**config.mk**
```make
export PLATFORM = asap7
export DESIGN_NAME = riscv_fetch
export DESIGN_NICKNAME = d
export VERILOG_FILES = /design/src/rtl/riscv_fetch.sv
export SDC_FILE = /design/constraint.sdc
export NUM_CORES = 1
export LEC_CHECK = 0
export BUFFER_PORTS_ARGS = -buffer_cell BUFx2_ASAP7_75t_R
export CORE_MARGIN = 0.5
export CORE_UTILIZATION = 45
export CORNER = WC
export DETAILED_ROUTE_END_ITERATION = 6
export PLACE_DENSITY_LB_ADDON = 0.2
export SYNTH_ARGS = -nofsm -noshare
export SYNTH_HDL_FRONTEND = slang
export SYNTH_SLANG_ARGS = --single-unit
```
**constraint.sdc**
```tcl
# times in ps, capacitances in fF
create_clock -name i_clk -period 1310 [get_ports i_clk]
set_input_delay 65.5 -clock i_clk [delete_from_list [all_inputs] [get_ports i_clk]]
set_output_delay 65.5 -clock i_clk [all_outputs]
set_load 2 [all_outputs]
```
**src/rtl/riscv_fetch.sv**
```systemverilog
// riscv_fetch: instruction-fetch stage holding the PC and a registered IF/ID bundle
// handed to decode over valid/ready, with halt, back-pressure, redirect and an accept counter.
module riscv_fetch #(
  parameter int          XLEN          = 32,
  parameter int          IMEM_ADDR_BIT = 12,
  parameter logic [31:0] RESET_PC      = 32'h0000_0000,
  parameter logic [31:0] NOP_INSTR     = 32'h0000_0013
) (
  input  logic                     i_clk,
  input  logic                     i_rst,
  input  logic                     i_en,
  output logic [IMEM_ADDR_BIT-3:0] o_imem_addr,
  input  logic [XLEN-1:0]          i_imem_instr,
  input  logic                     i_redir_valid,
  input  logic [XLEN-1:0]          i_redir_pc,
  output logic                     o_if_valid,
  input  logic                     i_if_ready,
  output logic [XLEN-1:0]          o_if_pc,
  output logic [XLEN-1:0]          o_if_instr,
  output logic                     o_misalign,
  output logic                     o_oob,
  output logic [31:0]              o_fetch_cnt
);
  logic [XLEN-1:0] pc_q, pc_d, if_pc_q, if_pc_d, if_instr_q, if_instr_d;
  logic            if_valid_q, if_valid_d, misalign_q, misalign_d;
  logic [31:0]     fetch_cnt_q, fetch_cnt_d;
  logic            accept, slot_free, fetch;
  always_comb begin
    accept      = if_valid_q & i_if_ready;
    slot_free   = ~if_valid_q | i_if_ready;
    fetch       = i_en & slot_free & ~i_redir_valid;
    pc_d        = pc_q;
    if_pc_d     = if_pc_q;
    if_instr_d  = if_instr_q;
    if_valid_d  = if_valid_q;
    misalign_d  = 1'b0;
    fetch_cnt_d = fetch_cnt_q + {31'd0, accept};
    if (i_redir_valid) begin
      // The held bundle belongs to the wrong path, so it is squashed even when decode stalls.
      pc_d       = {i_redir_pc[XLEN-1:2], 2'b00};
      if_valid_d = 1'b0;
      if_instr_d = NOP_INSTR[XLEN-1:0];
      misalign_d = |i_redir_pc[1:0];
    end else if (fetch) begin
      pc_d       = pc_q + XLEN'(4);
      if_pc_d    = pc_q;
      if_instr_d = i_imem_instr;
      if_valid_d = 1'b1;
    end else if (accept) begin
      if_valid_d = 1'b0;
      if_instr_d = NOP_INSTR[XLEN-1:0];
    end
  end
  always_ff @(posedge i_clk) begin
    if (i_rst) begin
      pc_q        <= RESET_PC[XLEN-1:0];
      if_pc_q     <= '0;
      if_instr_q  <= NOP_INSTR[XLEN-1:0];
      if_valid_q  <= 1'b0;
      misalign_q  <= 1'b0;
      fetch_cnt_q <= '0;
    end else begin
      pc_q        <= pc_d;
      if_pc_q     <= if_pc_d;
      if_instr_q  <= if_instr_d;
      if_valid_q  <= if_valid_d;
      misalign_q  <= misalign_d;
      fetch_cnt_q <= fetch_cnt_d;
    end
  end
  assign o_imem_addr = pc_q[IMEM_ADDR_BIT-1:2];
  assign o_oob       = |pc_q[XLEN-1:IMEM_ADDR_BIT];
  assign o_if_valid  = if_valid_q;
  assign o_if_pc     = if_pc_q;
  assign o_if_instr  = if_instr_q;
  assign o_misalign  = misalign_q;
  assign o_fetch_cnt = fetch_cnt_q;
endmodule

```
==> results.py, run 1 <==
metrics = {
    "outcome": {
        "status": "finished clean",
    },
    "final_layout": {
        "area_delta_synth_final_pct": 21.1,
        "layout.nets": 1008,
        "mostFrequentLayoutCells": "231 x BUFx2, 132 x INVx1, 126 x DFFHQNx1",
        "final_common_cell": "BUFx2",
        "n_fill_cell": 1166,
        "diodes": 0,
        "drive_gt1_share_pct": 44.8,
    },
    "route": {
        "viasPerCell": 6.79,
        "post-route-drc-count": 0,
        "drt-wirelength-per-cell_um": 1.84,
        "routed_wl_um": 1950,
        "first_pass_iters": 4,
        "antenna_left": 0,
        "via_count": 7176,
        "dr.first_iter.drc_count": 127,
    },
    "synthesis": {
        "ys_seq_area_share_pct": 39.1,
        "ys_ff_latch": 126,
        "netlist_area_sq_um": 93.9,
        "synth_comb_area_leader": "simple AND/OR/NAND/NOR gates",
        "syn_inst": 776,
        "synthSimpleGateAreaFrac_pct": 25.2,
        "synth-xor-area-share_pct": 4.10,
        "ys_types": 27,
        "synthAdderAreaFrac_pct": 0,
        "synth_warnings": 1,
        "synth-compound-area-share_pct": 18.3,
        "syn_avg_cell_area_sq_um": 0.121,
    },
    "worst_setup_path": {
        "arrival_ps": 715,
        "required_ps": 1423,
        "r2r-end": "pc_q[31]$_SDFFE_PP0P_",
        "crit_type": "reg2reg",
        "reg2reg_setup_slack_ps": 708,
        "timing.rr.start": "o_if_valid$_SDFFE_PP0P_",
        "crit_path_max_fanout": 70,
        "r2r_cells": 7,
        "critPathLaunchType": "flop",
        "end_kind": "flop",
    },
    "sta": {
        "period_minus_slack_ps": 602,
        "tns_ps": 0,
        "drv_slew": 0,
        "whs_ps": 5.64,
        "hold_viol_final": 0,
        "fin_skew_ps": 8.53,
        "clock.fmax_ghz": 1.66,
        "setup_viol": 0,
        "worstMarginPinSlew_ps": 256,
        "grt_setup_unrepaired": "false",
        "min_period_over_period_pct": 46.0,
        "slew_headroom_pct": 20.1,
    },
    "floorplan": {
        "initial_core_util_pct": 45.7,
        "fp.dieW_um": 15.4,
        "pin_count": 178,
        "die-area_sq_um": 239,
        "fp-row-count": 53,
        "core_sq_um": 206,
        "die_h_um": 15.4,
    },
    "power_and_ir_drop": {
        "powerDensity_nw_per_um2": 2100,
        "pwr-share-clk_pct": 48.1,
        "combPwrFrac_pct": 11.3,
        "seq_power_share_pct": 40.6,
        "peakVddDrop_mv": 0.949,
        "internal_power_uw": 183,
        "p_leak_uw": 1.49,
        "p_sw_share_pct": 22.6,
        "p_switching_uw": 53.9,
    },
    "clocking": {
        "clock_sinks": 126,
        "cts_tree": "built",
        "htreeDepth": 4,
        "cts_setup_buffers": 0,
        "path_clk_slew_ps": 22,
        "cts_root_buffer": "BUFx4",
        "cts_buffer_depth": 2,
        "clock_latency_ps": 123,
        "cts_buffers": 17,
    },
    "hold_path": {
        "whs_endpoint": "o_if_instr[5]$_SDFFE_PP0P_",
        "min_path_cells": 3,
        "hp-class": "in2reg",
        "holdCritStartpoint": "i_imem_instr[5]",
    },
    "global_routing": {
        "grt_overflow": 0,
        "grt_use_total_pct": 9.80,
        "grt_pass1_wl_um": 3080,
        "grt_max_degree": 71,
        "grt_pass1_vias": 6467,
    },
    "job": {
        "maxCapViolations": 0,
    },
    "place": {
        "hpwl_um": 1350,
        "globalplace.congestion": 0.536,
        "port_buffers": 175,
    },
}
-- Yosys cell counts --
master    number  area share [%]
AND2x2        53             4.9
AND3x1        20             1.9
AND4x1         3            0.33
AND5x1         4            0.50
AO21x1        13             1.2
AO22x1        35             4.9
AO32x1         6            0.75
AOI21x1        9             1.1
AOI22x1        3            0.47
BUFx2         85             6.6
BUFx3          3            0.28
BUFx6f         1            0.16
DFFHQNx1     126              39
INVx1        133             6.2
NAND2x1       22             2.0
NOR2x1        20             1.9
NOR3x1         3            0.51
OA211x2       35             4.3
OA21x2        30             3.3
OAI21x1       18             2.2
OR2x2         20             1.9
OR3x1         54             5.0
OR4x1         36             3.9
OR5x1         19             2.4
TIELOx1        1           0.047
XNOR2x2       19             3.2
XOR2x2         5            0.85
-- worst max path at each step --
stage	cells after the start	start	endpoint
final	7	o_if_valid$_SDFFE_PP0P_	pc_q[31]$_SDFFE_PP0P_
after global routing	7	o_if_valid$_SDFFE_PP0P_	pc_q[31]$_SDFFE_PP0P_
after CTS	7	o_if_valid$_SDFFE_PP0P_	pc_q[31]$_SDFFE_PP0P_
after detailed placement	7	o_if_valid$_SDFFE_PP0P_	pc_q[31]$_SDFFE_PP0P_
after global placement	7	o_if_valid$_SDFFE_PP0P_	pc_q[31]$_SDFFE_PP0P_
after floorplan	7	pc_q[3]$_SDFFE_PP0P_	pc_q[19]$_SDFFE_PP0P_
-- stage by stage --
stage	total power (uW)	area, sq um	util, %	setup WS (ps)	cells
floorplan	120	93.9	-	834	777
global placement	125	104	50.4	725	974
detailed placement	125	104	50.4	720	974
CTS	239	112	54.6	712	1035
global route	244	114	55.3	684	1057
finish	239	114	55.3	708	1057
-- registers in the layout, summed over array words and instances, names as in the netlist --
name and flops:
o_if_pc 30, o_fetch_cnt 32, pc_q 30, o_misalign 1, o_if_valid 1, o_if_instr 32
-- kinds of logic (layout without fill, tap and decap cells) --
group           Yosys count  in the layout
simple gates            254            254
buf+inv                 222            396
compound gates          149            149
flops                   126            126
xor+xnor                 24             24
other cells               1              2
-- power by group through the flow --
stage          clock (uW)  sequential, uW  combinational (uW)
6_report              115            96.9                26.9
5_1_grt               119            97.1                28.4
4_1_cts               116            96.9                26.1
3_5_place_dp            0            99.8                24.8
3_3_place_gp            0            99.8                24.8
2_1_floorplan           0            99.1                20.4
-- final cells by class --
type	instances	area (sq um)	area share [%]
inverters	133	5.85	5.14
flip-flops and latches	126	36.7	32.3
multi-input cells	427	44.7	39.3
tie cells	2	0.0875	0.0769
clock buffers	24	5.73	5.04
well taps	106	3.09	2.72
clock inverters	7	0.642	0.564
repair buffers	232	16.9	14.9
-- routing by layer --
layer | track usage [%] | wire, um
M2 | 24.3 | 825
M3 | 17.4 | 878
M4 | 3.67 | 169
M5 | 3.01 | 75
M6 | 0 | 0
M7 | 0 | 0
-- critical path, cell delays in order, from the launching register on --
cell and delay [ps]:
DFFHQNx1 107, OAI21x1 29, BUFx2 119, NOR2x1 68, BUFx3 106, AND3x1 55
AO32x1 45, OR2x2 35
-- timing repair --
item	in CTS	in global routing
gates resized for setup	0	0
hold endpoints to repair	27	22
hold buffers	30	22
Power figures use the tool's default switching activity.
==> inputs of run 2 (changes only) <==
Clock period 1310 ps to 494 ps, I/O delays scaled along.
==> run 2 against run 1 <==
  * Clock skew fell by 0.18 ps
  * Non-clock buffer count grew 127
  * Sequential cell count did not move
  * Sequential power increased to 2.6 times the previous value
  * Fmax rose by 23%
  * Sequential share of layout area decreased by 2.5 points
  * Die area is the same
==> results.py, run 2 (synthesis results as in run 1) <==
metrics = {
    "final_layout": {
        "mostFrequentLayoutCells": "356 x BUFx2, 132 x INVx1, 126 x DFFHQNx1",
        "instances_no_fill": 1185,
        "layout.nets": 1135,
        "final_common_cell": "BUFx2",
        "area_delta_synth_final_pct": 31.5,
        "diodes": 0,
        "drive_gt1_share_pct": 51.5,
    },
    "floorplan": {
        "fp.dieW_um": 15.4,
        "die_h_um": 15.4,
        "core_sq_um": 206,
        "initial_core_util_pct": 45.7,
        "die-area_sq_um": 239,
        "pin_count": 178,
        "fp-row-count": 53,
    },
    "sta": {
        "clock.fmax_ghz": 2.05,
        "drv_slew": 0,
        "hold_viol_final": 0,
        "worstMarginPinSlew_ps": 181,
        "min_period_over_period_pct": 98.8,
        "grt_setup_unrepaired": "true",
        "fin_skew_ps": 8.35,
        "tns_ps": 0,
        "slew_headroom_pct": 43.6,
        "period_minus_slack_ps": 488,
        "setup_viol": 0,
    },
    "route": {
        "post-route-drc-count": 0,
        "viasPerCell": 6.63,
        "antenna_left": 0,
        "first_pass_iters": 4,
        "dr.first_iter.drc_count": 116,
        "via_count": 7852,
        "routed_wl_um": 2090,
        "drt-wirelength-per-cell_um": 1.77,
    },
    "worst_setup_path": {
        "critPathLaunchType": "flop",
        "arrival_ps": 589,
        "r2r-end": "pc_q[30]$_SDFFE_PP0P_",
        "crit_type": "reg2reg",
        "end_kind": "flop",
        "r2r_cells": 7,
        "reg2reg_setup_slack_ps": 6,
        "timing.rr.start": "pc_q[19]$_SDFFE_PP0P_",
        "required_ps": 595,
        "crit_path_max_fanout": 5,
        "cp-startpoint": "pc_q[19]$_SDFFE_PP0P_",
    },
    "power_and_ir_drop": {
        "seq_power_share_pct": 39.0,
        "p_leak_uw": 1.64,
        "p_sw_share_pct": 21.5,
        "internal_power_uw": 511,
        "peakVddDrop_mv": 1.85,
        "pwr-share-clk_pct": 48.1,
        "p_switching_uw": 141,
        "powerDensity_nw_per_um2": 5290,
        "power_uw": 654,
        "combPwrFrac_pct": 12.9,
    },
    "clocking": {
        "clock_latency_ps": 123,
        "htreeDepth": 4,
        "cts_buffers": 17,
        "path_clk_slew_ps": 21,
        "cts_tree": "built",
        "clock_sinks": 126,
        "cts_buffer_depth": 2,
        "cts_root_buffer": "BUFx4",
    },
    "global_routing": {
        "grt_pass1_wl_um": 3390,
        "grt_overflow": 0,
        "grt_pass1_vias": 7440,
        "grt_use_total_pct": 10.7,
        "grt_max_degree": 39,
    },
    "place": {
        "port_buffers": 175,
        "hpwl_um": 1420,
        "globalplace.congestion": 0.540,
        "dp_cells": 1003,
    },
    "hold_path": {
        "min_path_cells": 6,
        "whs_endpoint": "pc_q[29]$_SDFFE_PP0P_",
        "holdCritStartpoint": "i_redir_pc[29]",
        "hp-class": "in2reg",
    },
    "job": {
        "maxCapViolations": 0,
    },
    "outcome": {
        "status": "finished clean",
    },
}
## run 2: changes by cell type in the layout (fill, tap and decap cells not counted), sizes merged
cell / before / now
BUF: 256 / 389
INV: 140 / 135
## run 2: stage by stage
stage	setup WS, ps	cell area, sq um	utilization (%)	hold slack (ps)
finish	5.97	123	60.1	4.47
global placement	22.9	106	51.5	64.2
CTS	5.90	123	59.8	0.856
floorplan	17.6	93.9	-	34.3
global route	-1.55	123	60.1	2.53
detailed placement	18.4	106	51.5	64.1
## run 2: layer usage
metal	wire [um]	part of all wire, %	track usage (%)	vias up
M1	-	-	-	3152
M2	847	40	25.0	4132
M3	994	47	20.9	457
M4	181	8.6	2.92	111
M5	70	3.3	3.27	0
M6	0	0	0	0
M7	0	0	0	-
## run 2: worst max-delay path by stage
stage,slack [ps],depth (start not counted),to
floorplan,18,7,pc_q[19]$_SDFFE_PP0P_
global placement,23,5,o_fetch_cnt[29]$_SDFF_PP0_
detailed placement,18,5,o_fetch_cnt[31]$_SDFF_PP0_
CTS,6,6,o_oob
global route,-2,6,o_oob
finish,6,7,pc_q[30]$_SDFFE_PP0P_
## run 2: power groups by stage
stage          Combinational (uW)  Clock, uW  Sequential (uW)
6_report                     84.2        314              255
5_1_grt                      88.7        325              255
4_1_cts                      83.4        317              255
3_5_place_dp                 67.7          0              263
3_3_place_gp                 67.8          0              263
2_1_floorplan                52.8          0              262
## run 2: cell type report
class / instances / area (sq um)
clock buffers: 30 / 6.47
clock inverters: 2 / 0.175
fillers: 1109 / 82.1
inverters: 133 / 5.85
multi-input cells: 427 / 44.7
flip-flops and latches: 126 / 36.7
well taps: 106 / 3.09
tie cells: 2 / 0.0875
repair buffers: 359 / 26.3
## run 2: critical path, cell delays in order, from the launching register on
cell and delay, ps:
DFFHQNx1 80, BUFx2 37, OR4x1 67, OR5x1 95, OR5x1 75, XOR2x2 52
AO22x1 33, BUFx2 28
## run 2: what timing repair did
item,4_1_cts,5_1_grt
hold endpoints to repair,69,2
hold buffers,142,2
resized for setup,1,3
setup buffers,2,4
pin swaps,0,3
endpoints found under the setup margin,1,4
==> inputs of run 3 (changes only) <==
Settings changed: PLACE_DENSITY set to 0.73, PLACE_DENSITY_LB_ADDON 0.2 to not set, REMOVE_ABC_BUFFERS set to 1.
==> run 3 against run 2 <==
  * Die area did not move
  * Via count rose by 1.2%
  * Clock skew barely moved
  * Largest power group unchanged
  * Largest cell class unchanged
  * Cell count fell by 0.76%
  * Critical endpoint is now o_oob
  * Combinational power fell by 1%
  * Non-clock buffer count fell by 9
  * Utilization barely moved
  * Clock power rose by 5%
==> results.py, run 3 (synthesis results as in run 1) <==
metrics = {
    "route": {
        "drt-wirelength-per-cell_um": 1.80,
        "post-route-drc-count": 0,
        "dr.first_iter.drc_count": 192,
        "first_pass_iters": 4,
        "via_count": 7947,
        "routed_wl_um": 2120,
        "antenna_left": 0,
        "viasPerCell": 6.76,
    },
    "power_and_ir_drop": {
        "combPwrFrac_pct": 12.4,
        "p_sw_share_pct": 22.8,
        "p_leak_uw": 1.63,
        "internal_power_uw": 515,
        "p_switching_uw": 153,
        "peakVddDrop_mv": 2.23,
        "seq_power_share_pct": 38.1,
        "pwr-share-clk_pct": 49.4,
        "powerDensity_nw_per_um2": 5430,
    },
    "sta": {
        "worstMarginPinSlew_ps": 224,
        "drv_slew": 0,
        "setup_viol": 0,
        "period_minus_slack_ps": 488,
        "clock.fmax_ghz": 2.05,
        "min_period_over_period_pct": 98.8,
        "setup_ws_ps": 6.11,
        "tns_ps": 0,
        "hold_viol_final": 0,
        "whs_ps": 6.43,
        "fin_skew_ps": 8.31,
        "slew_headroom_pct": 29.9,
        "grt_setup_unrepaired": "true",
    },
    "clocking": {
        "path_clk_slew_ps": 23,
        "cts_tree": "built",
        "cts_root_buffer": "BUFx4",
        "cts_buffer_depth": 2,
        "clock_latency_ps": 124,
        "clock_sinks": 126,
        "cts_buffers": 17,
        "htreeDepth": 4,
    },
    "global_routing": {
        "grt_overflow": 0,
        "grt_pass1_wl_um": 3390,
        "grt_max_degree": 53,
        "grt_pass1_vias": 7461,
        "grt_use_total_pct": 10.8,
    },
    "final_layout": {
        "mostFrequentLayoutCells": "344 x BUFx2, 132 x INVx1, 126 x DFFHQNx1",
        "layout.nets": 1126,
        "area_delta_synth_final_pct": 31.4,
        "multi_input_area_sq_um": 44.7,
        "drive_gt1_share_pct": 50.9,
        "n_fill_cell": 1067,
        "final_area_sq_um": 123,
        "regArea_sq_um": 36.7,
        "final_common_cell": "BUFx2",
        "instances_no_fill": 1176,
        "diodes": 0,
    },
    "place": {
        "globalplace.congestion": 0.565,
        "dp_cells": 1000,
        "hpwl_um": 1430,
        "port_buffers": 175,
        "pre_cts_ws_ps": 27.2,
        "place_area_sq_um": 106,
    },
    "worst_setup_path": {
        "end_kind": "output pin",
        "crit_path_max_fanout": 2,
        "reg2reg_setup_slack_ps": 11,
        "required_ps": 469,
        "crit_type": "reg2out",
        "arrival_ps": 463,
        "critPathLaunchType": "flop",
    },
    "job": {
        "maxCapViolations": 0,
    },
    "hold_path": {
        "hp-class": "in2reg",
    },
    "floorplan": {
        "die_h_um": 15.4,
        "die-area_sq_um": 239,
        "fp-row-count": 53,
        "fp.dieW_um": 15.4,
        "core_sq_um": 206,
        "pin_count": 178,
        "initial_core_util_pct": 45.7,
    },
    "outcome": {
        "status": "finished clean",
    },
}
==> run 3: power by group through the flow <==
stage               Clock, uW  Combinational, uW  Sequential (uW)
detailed placement          0               67.0              263
global route              342               87.2              256
global placement            0               67.0              263
finish                    331               83.3              255
CTS                       334               82.5              255
floorplan                   0               42.6              263
==> run 3: path summary, 6_finish.rpt <==
kind / start / endpoint / cells past startpoint
setup reg to reg: pc_q[19]$_SDFFE_PP0P_ / pc_q[30]$_SDFFE_PP0P_ / 7
hold / removal: i_redir_pc[9] / pc_q[9]$_SDFFE_PP0P_ / 6
hold reg to reg: pc_q[31]$_SDFFE_PP0P_ / o_if_pc[31]$_SDFFE_PP0P_ / 1
setup / recovery: pc_q[19]$_SDFFE_PP0P_ / o_oob / 6
==> run 3: final cells by class <==
| class | count | share of cell area, % |
|---|---|---|
| Timing Repair Buffer | 350 | 20.9 |
| Tie cell | 2 | 0.0709 |
| Sequential cell | 126 | 29.8 |
| Clock inverter | 8 | 0.827 |
| Clock buffer | 24 | 5.02 |
| Inverter | 133 | 4.74 |
| Multi-Input combinational cell | 427 | 36.2 |
| Tap cell | 106 | 2.50 |
==> run 3: routing by layer <==
layer	part of all wire, %	global-route usage [%]	vias up	wire (um)
M4	7.8	3.00	143	165
M3	48	21.4	487	1030
M7	0	0	-	0
M1	-	-	3134	-
M5	5.2	3.93	0	109
M6	0	0	0	0
M2	38	24.1	4183	813
==> run 3: critical path: stages, from the launching register on <==
cell and delay [ps]:
DFFHQNx1 87, BUFx3 35, AND4x1 42, AND5x1 61, AND5x1 64, NAND2x1 19, BUFx3 32
==> run 3: what timing repair did <==
action                                  4_1_cts  5_1_grt
pin swaps                                     0        2
hold buffers                                140        1
gates resized for setup                       2        0
setup buffers                                 2        1
endpoints found under the setup margin        1        1
hold endpoints to repair                     70        1
==> run 3: per-stage QoR <==
stage               util, %  total power, uW
floorplan                 -              305
global placement       51.4              330
detailed placement     51.4              330
CTS                    60.0              671
global route           60.0              684
finish                 60.0              670
